<file path="src/rtl/ring_decode_if.sv">
// Bus bundle for ring_decode: the ring word handshake and all decoded status outputs.
// clk and clear are kept as plain ports on the decoder.
interface ring_decode_if;
    logic [4:0] ring_in;
    logic       valid_in;
    logic       resync;
    logic       locked;
    logic       err;
    logic [4:0] ref_pat;
    logic [2:0] ones;
    logic [2:0] step;
    logic       turn;
    logic [3:0] miss_cnt;

    modport master (
        output ring_in, valid_in, resync,
        input  locked, err, ref_pat, ones, step, turn, miss_cnt
    );

    modport slave (
        input  ring_in, valid_in, resync,
        output locked, err, ref_pat, ones, step, turn, miss_cnt
    );
endinterface

</file>
<file path="src/rtl/ring_decode.sv">
// Ring-word decoder: locks onto a 5-bit reference pattern and tracks its left rotation.
// Define RING_DECODE_AUTOSYNC_EN to let a valid nonzero word relock straight out of ERROR.
//
// state | meaning
// IDLE  | no reference held, waiting for a valid nonzero word
// LOCK  | reference held, each valid word must be the rotate-left of the previous one
// ERROR | rotation broken, counting further valid words as misses
module ring_decode (
    input logic          clk,
    input logic          clear,
    ring_decode_if.slave bus
);

    typedef enum logic [1:0] {IDLE, LOCK, ERROR} state_t;

    state_t     state;
    logic [4:0] prev;
    logic [4:0] expected;
    logic [2:0] word_ones;
    logic       word_nonzero;
    logic       may_capture;
    logic       do_capture;
    logic [3:0] miss_next;

    function automatic logic [2:0] popcount5(input logic [4:0] w);
        logic [2:0] n;
        n = 3'd0;
        for (int i = 0; i < 5; i++) begin
            n = n + {2'b00, w[i]};
        end
        return n;
    endfunction

    assign expected     = {prev[3:0], prev[4]};
    assign word_ones    = popcount5(bus.ring_in);
    assign word_nonzero = |bus.ring_in;
    assign miss_next    = (bus.miss_cnt == 4'd15) ? 4'd15 : bus.miss_cnt + 4'd1;

`ifdef RING_DECODE_AUTOSYNC_EN
    assign may_capture = bus.resync || (state == IDLE) || (state == ERROR);
`else
    assign may_capture = bus.resync || (state == IDLE);
`endif

    // A capture takes precedence over the plain resync clear on the same edge.
    assign do_capture = bus.valid_in && word_nonzero && may_capture;

    always_ff @(posedge clk) begin
        if (!clear) begin
            state        <= IDLE;
            prev         <= 5'd0;
            bus.locked   <= 1'b0;
            bus.err      <= 1'b0;
            bus.ref_pat  <= 5'd0;
            bus.ones     <= 3'd0;
            bus.step     <= 3'd0;
            bus.turn     <= 1'b0;
            bus.miss_cnt <= 4'd0;
        end else begin
            bus.turn <= 1'b0;
            if (do_capture) begin
                state       <= LOCK;
                prev        <= bus.ring_in;
                bus.ref_pat <= bus.ring_in;
                bus.ones    <= word_ones;
                bus.step    <= 3'd0;
                bus.locked  <= 1'b1;
            end else if (bus.resync) begin
                state       <= IDLE;
                prev        <= 5'd0;
                bus.ref_pat <= 5'd0;
                bus.ones    <= 3'd0;
                bus.step    <= 3'd0;
                bus.locked  <= 1'b0;
            end else if (bus.valid_in) begin
                case (state)
                    LOCK: begin
                        if (bus.ring_in == expected) begin
                            prev <= bus.ring_in;
                            if (bus.step == 3'd4) begin
                                bus.step <= 3'd0;
                                bus.turn <= 1'b1;
                            end else begin
                                bus.step <= bus.step + 3'd1;
                            end
                        end else begin
                            state        <= ERROR;
                            bus.locked   <= 1'b0;
                            bus.err      <= 1'b1;
                            bus.miss_cnt <= miss_next;
                        end
                    end
                    ERROR: begin
                        bus.miss_cnt <= miss_next;
                    end
                    default: begin
                        // IDLE with an all-zero word: nothing to capture.
                    end
                endcase
            end
        end
    end

endmodule

</file>
<file path="src/flat_wrapper.sv">
// flat-port wrapper written by rule: the top's interface ports become plain ports
module ring_decode_flat 
  (clk, clear, bus_ring_in, bus_valid_in, bus_resync, bus_locked, bus_err, bus_ref_pat, bus_ones, bus_step, bus_turn, bus_miss_cnt);
  ring_decode_if bus_i ();
  input logic clk;
  input logic clear;
  input wire logic [$bits(bus_i.ring_in)-1:0] bus_ring_in;
  input wire logic [$bits(bus_i.valid_in)-1:0] bus_valid_in;
  input wire logic [$bits(bus_i.resync)-1:0] bus_resync;
  output wire logic [$bits(bus_i.locked)-1:0] bus_locked;
  output wire logic [$bits(bus_i.err)-1:0] bus_err;
  output wire logic [$bits(bus_i.ref_pat)-1:0] bus_ref_pat;
  output wire logic [$bits(bus_i.ones)-1:0] bus_ones;
  output wire logic [$bits(bus_i.step)-1:0] bus_step;
  output wire logic [$bits(bus_i.turn)-1:0] bus_turn;
  output wire logic [$bits(bus_i.miss_cnt)-1:0] bus_miss_cnt;
  assign bus_i.ring_in = bus_ring_in;
  assign bus_i.valid_in = bus_valid_in;
  assign bus_i.resync = bus_resync;
  assign bus_locked = bus_i.locked;
  assign bus_err = bus_i.err;
  assign bus_ref_pat = bus_i.ref_pat;
  assign bus_ones = bus_i.ones;
  assign bus_step = bus_i.step;
  assign bus_turn = bus_i.turn;
  assign bus_miss_cnt = bus_i.miss_cnt;
  ring_decode u_core (.clk(clk), .clear(clear), .bus(bus_i));
endmodule
</file>
<file path="config.mk">
export PLATFORM = ihp-sg13g2
export DESIGN_NAME = ring_decode_flat
export DESIGN_NICKNAME = d
export VERILOG_FILES = /design/src/rtl/ring_decode_if.sv /design/src/rtl/ring_decode.sv /design/src/flat_wrapper.sv
export SDC_FILE = /design/constraint.sdc
export NUM_CORES = 1
export LEC_CHECK = 0
export ABC_AREA = 0
export BUFFER_PORTS_ARGS = -buffer_cell sg13g2_buf_4
export CORE_ASPECT_RATIO = 0.9
export CORE_UTILIZATION = 35
export DETAILED_ROUTE_END_ITERATION = 10
export PLACE_DENSITY = 0.58
export SLEW_MARGIN = 10
export SYNTH_ARGS = -nofsm -noshare
export SYNTH_HDL_FRONTEND = slang
export SYNTH_SLANG_ARGS = --single-unit
export TNS_END_PERCENT = 10
</file>
<file path="constraint.sdc">
create_clock -name clk -period 1.5 [get_ports clk]
set_input_delay 0.15 -clock clk [delete_from_list [all_inputs] [get_ports clk]]
set_output_delay 0.15 -clock clk [all_outputs]
set_load 0.01 [all_outputs]
</file>
# After elaboration in Yosys (flattened, before gate mapping)
# Index checks and enable logic that the tools add are counted.
# word_totals
ff_bits	25
word_cells	71
# classes
add_sub_neg	6
n_eq_ne	7
muxes	24
bitwise_logic	6
reduce_logical	18
# ops
operator	n
$mux 5	7
$reduce_and 3->1	4
$mux 1	11
$reduce_and 5->1	2
$add 3x1->3	3
$mux 3	3
$reduce_bool 3->1	3
$mux 4	2
$pmux 4 s2	1
$not 1->1	6
$reduce_or 6->1	1
$eq 5x5->1	1
$reduce_or 5->1	1
$add 4x1->4 const B	1
$eq 4x4->1 const B	1
$reduce_bool 2->1	2
$add 3x1->3 const B	1
$eq 3x3->1 const B	1
$ne 3x2->1 const B	1
$reduce_or 3->1	1
$add 1x1->2	1
$eq 2x1->1 const B	1
$eq 2x2->1 const B	1
$logic_and 1x1->1	2
other kinds (3)	3

# Longest topological paths before layout
# Gate-level depths: netlist (run 1).
# depth
word_depth	6
depth_mapped	6
mapped_depth_nobuf	5

# Least setup slack after synthesis (run 1)
# Ideal clock, no wire load.
# synth_timing
path_type	input to register
startpoint	input bus_ring_in[3]
endpoint	register u_core.prev[0]
arrival_ns	0.991
slack_ns	0.379
cell_stages	6
n_path_buf	1
cell_sequence	buf_4 > nor4_2 > nand2b_2 > a221oi_1 > o21ai_1 > o21ai_1
# synth_between
elab_chain_len	5
word_cells_on_any_way	9
# synth_lines
element	line	source
start: declaration	flat_wrapper.sv:7	input wire logic [$bits(bus_i.ring_in)-1:0] bus_ring_in;
$reduce_or 5->1	ring_decode.sv:36	assign word_nonzero = |bus.ring_in;
$logic_and 1x1->1 (2 in a row)	ring_decode.sv:46	assign do_capture = bus.valid_in && word_nonzero && may_capture;
$reduce_bool 3->1 (no source line)	-	
$reduce_and 3->1 (no source line)	-	
end signal: assignment	ring_decode.sv:63	prev <= bus.ring_in;
end signal: assignment	ring_decode.sv:79	prev <= bus.ring_in;
end: declaration	ring_decode.sv:17	logic [4:0] prev;
# Several ways; a longest one is shown, not always the timed one.
# A chain may end at the register's enable or synchronous reset.

==> results of run 1 <==
==> worst paths after layout <==
check                           end  depth (start not counted)              start
min          u_core.bus.miss_cnt[2]                          3              clear
min reg2reg          u_core.bus.err                          2     u_core.bus.err
max reg2reg      u_core.bus.step[0]                          5  u_core.bus.locked
max              u_core.bus.step[0]                          5  u_core.bus.locked
==> power groups by stage <==
stage / sequential [µW] / combinational [µW] / clock, µW
floorplan: 917 / 86.5 / 0
global placement: 917 / 135 / 0
detailed placement: 917 / 135 / 0
CTS: 905 / 136 / 271
global route: 906 / 153 / 294
finish: 906 / 136 / 256
==> per-stage QoR <==
step | instances | hold WS (ns) | total power, µW
floorplan | 177 | 0.2371 | 1003
global route | 207 | 0.1350 | 1353
finish | 207 | 0.1355 | 1297
detailed placement | 202 | 0.2871 | 1052
global placement | 202 | 0.2819 | 1052
CTS | 207 | 0.1342 | 1313
==> critical path, delay by kind of cell (launching register included) <==
family	cells	cell delay, ns
AND/OR/NAND/NOR	4	0.76
flip-flops	1	0.27
AO/OA/AOI/OAI	1	0.07
==> cell usage in the layout, fill, tap and decap left out, drive strengths merged <==
cell type   n
dfrbpq     24
tiehi      24
mux2        1
or3         1
xnor2       4
nor3        5
nor2b       7
a21oi      16
and2        3
buf        35
nor2        9
inv        18
a21o        3
a22oi       8
nand4       1
and3        1
xor2        7
nand3b      6
o21ai      11
nor4        3
nand2b      7
nand3       4
a221oi      2
nand2       7
==> flip-flops by register name, summed over array words and instances, names as in the netlist, 3 cells and up <==
register,flops
u_core.bus.ref_pat,5
u_core.bus.ones,3
u_core.bus.step,3
u_core.prev,5
u_core.bus.miss_cnt,4
==> layout make-up <==
| class | instances | area (µm²) | area share (%) |
|---|---|---|---|
| flip-flops and latches | 24 | 1176 | 38.87 |
| multi-input cells | 106 | 1098 | 36.29 |
| repair buffers | 30 | 406.4 | 13.44 |
| tie cells | 24 | 174.2 | 5.759 |
| inverters | 18 | 97.98 | 3.239 |
| clock buffers | 5 | 72.58 | 2.400 |
==> cell families after synthesis <==
family          Yosys count  synth area share (%)
simple gates             54                 21.26
compound gates           40                 16.29
flops                    24                 48.01
buf+inv                  23                 6.890
xor+xnor                 11                 6.519
mux                       1                0.7408
other cells               1                0.2963
==> metal layers <==
| metal | GRT usage (%) | wire (µm) |
|---|---|---|
| Metal3 | 7.569 | 1919 |
| Metal5 | 0 | 0 |
| Metal4 | 0.1759 | 63 |
| Metal2 | 11.05 | 2382 |
==> results.ini, run 1 <==
[outcome]
outcome=finished, final reports clean

[route]
wl_per_cell_um=21.09
ant_nets=0
vias_per_cell=5.449
vias=1128
wirelength_mm=4.365
dr.pass1.iters=4
drt_iter0_drc=73
drc=0

[cells_and_area]
finish.utilization_pct=45.55
n_antenna_cell=0
fillers=409
drive_gt1_share_pct=16.43
fin_nets=218
area_delta_synth_final_pct=23.48
fin_area_um2=3025

[critical_path]
start_kind=flip-flop
arrival_ns=1.30
worstPathCellList=nand2b_1, nor4_1, nand2_1, or3_1, a21oi_1
reg2reg_slack_ns=0.27
critPathMaxFanout=8
worstPathRequired_ns=1.56
worst_path_largest_cell_delay_ns=0.27
cp-end-kind=flip-flop
path_class=flip-flop to flip-flop
slowest_stage=dfrbpq_1

[logic_synthesis]
synth_most_common_cell=dfrbpq_1
synth_area_per_cell_um2=15.91
syn_area_um2=2449
yosysTopAreaCell=dfrbpq_1
yosys_warnings=1
synth_top_area_share_pct=48.01
syn_inst=154
ys_seq_area_share_pct=48.01
synth_cell_types=29
ys_ff_latch=24
synth_common_cells=dfrbpq_1 (24), inv_1 (18), a21oi_1 (16), o21ai_1 (11), nor2_1 (9)
synthTopCellsByArea=dfrbpq_1 (48%), a21oi_1 (5.9%), xor2_1 (4.1%), o21ai_1 (4.1%), inv_1 (4.0%)
synth_ff_type=dfrbpq_1

[timing]
period_share_pct=82.05
setup_ws_ns=0.2693
fmax_mhz=812.5
grt_setup_unrepaired=no
drv_fanout=0
fin_skew_ns=0.003098
relSlewSlack_pct=85.85
finalSetupViolCount=0
worst_pin_slew_ns=0.3548
fin_crit_ns=1.231
setup_tns_ns=0
hold_viol=0
slew_violations=0

[power_and_ir_drop]
combinationalPowerShare_pct=10.5
internal_power_uw=1080
cellLeakagePower_uw=0.2387
p_per_area_nw_per_um2=429.0
p_seq_share_pct=69.8
ir_drop_uv=3952
pwr-share-clk_pct=19.7
switchingPower_uw=217.4
netSwitchingFraction_pct=16.76

[die]
dieArea_um2=14090
rows=20
die_y_um=114.4
core_um2=6641
fp.dieW_um=123.2
taps=0
io_pins=27
initial_core_util_pct=36.89

[clock_tree]
clk_pin_slew_ns=0.04
cts_max_path_buffers=2
root_buffer=buf_4
cts_resized=0
postCtsHoldBufs=0
postCtsSetupBuffers=0
cts_buffers=5
cts_tree=done
cts_max_level=2
cts.sinks=24
clk_latency_ns=0.19

[place]
place_ws_ns=0.2631
hpwl_mm=3.439
placed_area_um2=2952
gp_congestion=0.4791
numPortBuffers=26

[worst_hold_path]
hp-class=input pin to flip-flop

[global_routing]
antenna_found_initial=0
grt_pass1_vias=1207
grt_pass1_wl_mm=7.171
grt_usage_pct=4.557
grt_overflow=0
grt_max_degree=9

[flow_run]
drv_cap=0

Note: power is estimated with default switching activity, not from simulation.
==> run 2, diff against run 1 <==
==> constraint.sdc (replaced) <==
create_clock -name clk -period 1.3 [get_ports clk]
set_input_delay 0.13 -clock clk [delete_from_list [all_inputs] [get_ports clk]]
set_output_delay 0.13 -clock clk [all_outputs]
set_load 0.01 [all_outputs]
==> run 2 against run 1 <==
  * Routed wire length down 3.3%
  * Critical endpoint unchanged
  * Sequential share of layout area is essentially flat
  * Largest cell class unchanged
  * First-iteration DRC count increased by 1.4%
  * Core utilization about the same
  * Final area is essentially flat
  * Register-to-register slack got worse by 0.17 ns
  * Clock skew up 0.0023 ns
  * Count of clock-buffer cells in the layout did not move
  * Die area is the same
==> results.ini, run 2 (synthesis results as in run 1) <==
[outcome]
outcome=finished, final reports clean

[critical_path]
cp-end-kind=flip-flop
reg2reg_depth=5
critPathMaxFanout=8
worstPathRequired_ns=1.36
path_class=flip-flop to flip-flop
arrival_ns=1.26
start_kind=flip-flop

[clock_tree]
cts_max_path_buffers=2
cts.sinks=24
root_buffer=buf_4
clk_pin_slew_ns=0.04
cts_max_level=2
cts_resized=0
postCtsHoldBufs=0
cts_tree=done
clk_latency_ns=0.19
cts_buffers=5
postCtsSetupBuffers=0

[power_and_ir_drop]
combinationalPowerShare_pct=10.6
netSwitchingFraction_pct=16.80
p_per_area_nw_per_um2=495.1
p_seq_share_pct=69.7
switchingPower_uw=251.8
internal_power_uw=1246
pwr-share-clk_pct=19.7
cellLeakagePower_uw=0.2400
ir_drop_uv=2543

[die]
dieArea_um2=14090
fp.dieW_um=123.2
io_pins=27
core_um2=6641
rows=20
taps=0
initial_core_util_pct=36.89
die_y_um=114.4

[timing]
setup_ws_ns=0.1009
hold_viol=0
setup_tns_ns=0
slew_violations=0
fin_crit_ns=1.199
finalSetupViolCount=0
worst_pin_slew_ns=0.3519
fin_skew_ns=0.005425
relSlewSlack_pct=85.96
drv_fanout=0
fmax_mhz=833.9
period_share_pct=92.24
grt_setup_unrepaired=no

[route]
drt_iter0_drc=74
vias=1164
wl_per_cell_um=20.39
dr_wl_metal4_um=137
wirelength_mm=4.221
vias_per_cell=5.623
wl_metal2_mm=2.231
drc=0
dr.pass1.iters=4
ant_nets=0
route.metal3.wl_mm=1.852

[cells_and_area]
reg_top3=u_core.bus.ref_pat x5, u_core.prev x5, u_core.bus.miss_cnt x4
drive_gt1_share_pct=16.91
area_delta_synth_final_pct=23.56
final_common_cell=buf_4
fin_nets=218
fin_cells=207
final_cell_mix=buf_4 (31), dfrbpq_1 (24), tiehi (24)
n_antenna_cell=0

[flow_run]
drv_cap=0

[place]
numPortBuffers=26
place_ws_ns=0.1311
gp_congestion=0.4746
placed_cells=202
hpwl_mm=3.354

[worst_hold_path]
min_path_cells=3
hp-class=input pin to flip-flop

[global_routing]
grt_max_degree=9
grt_pass1_wl_mm=6.840
antenna_found_initial=0
grt_pass1_vias=1166
grt_overflow=0
grt_usage_pct=4.375

==> run 2: per-stage QoR <==
step                hold slack (ns)  util (%)  instance area, µm²  total power [µW]
floorplan                    0.2171         -                2616              1158
global placement             0.2818     44.48                2954              1213
detailed placement           0.2860     44.48                2954              1215
CTS                          0.1037     45.57                3026              1510
global route                 0.1045     45.57                3026              1555
finish                       0.1075     45.57                3026              1498
==> run 2: critical path, stage by stage (launching register included) <==
cell and delay, ns:
dfrbpq_1 0.27, nand2b_1 0.14, nor4_1 0.21, nand2_1 0.19, or3_1 0.18, a21oi_1 0.07
==> run 2: path summary, 6_finish.rpt <==
kind	end	slack (ns)	start
max	u_core.bus.step[0]	0.10	u_core.bus.locked
min	u_core.bus.miss_cnt[2]	0.11	clear
max reg2reg	u_core.bus.step[0]	0.10	u_core.bus.locked
min reg2reg	u_core.bus.err	0.30	u_core.bus.err
==> run 2: routing by layer <==
metal	global-route usage (%)	vias to the layer above	share of wire (%)
Metal1	-	627	-
Metal2	11.33	515	53
Metal3	6.777	22	44
Metal4	0.1407	0	3.2
Metal5	0	-	0
==> run 2: power by group through the flow <==
stage / clock (µW) / sequential (µW) / combinational, µW
3_5_place_dp: 0 / 1060 / 158
4_1_cts: 307 / 1040 / 159
2_1_floorplan: 0 / 1060 / 99.8
3_3_place_gp: 0 / 1060 / 157
6_report: 295 / 1040 / 159
5_1_grt: 334 / 1040 / 176
==> run 2: layout make-up <==
type	instances	area, µm²
repair buffers	30	408.2
clock buffers	5	72.58
inverters	18	97.98
fillers	403	3614
flip-flops and latches	24	1176
multi-input cells	106	1098
tie cells	24	174.2
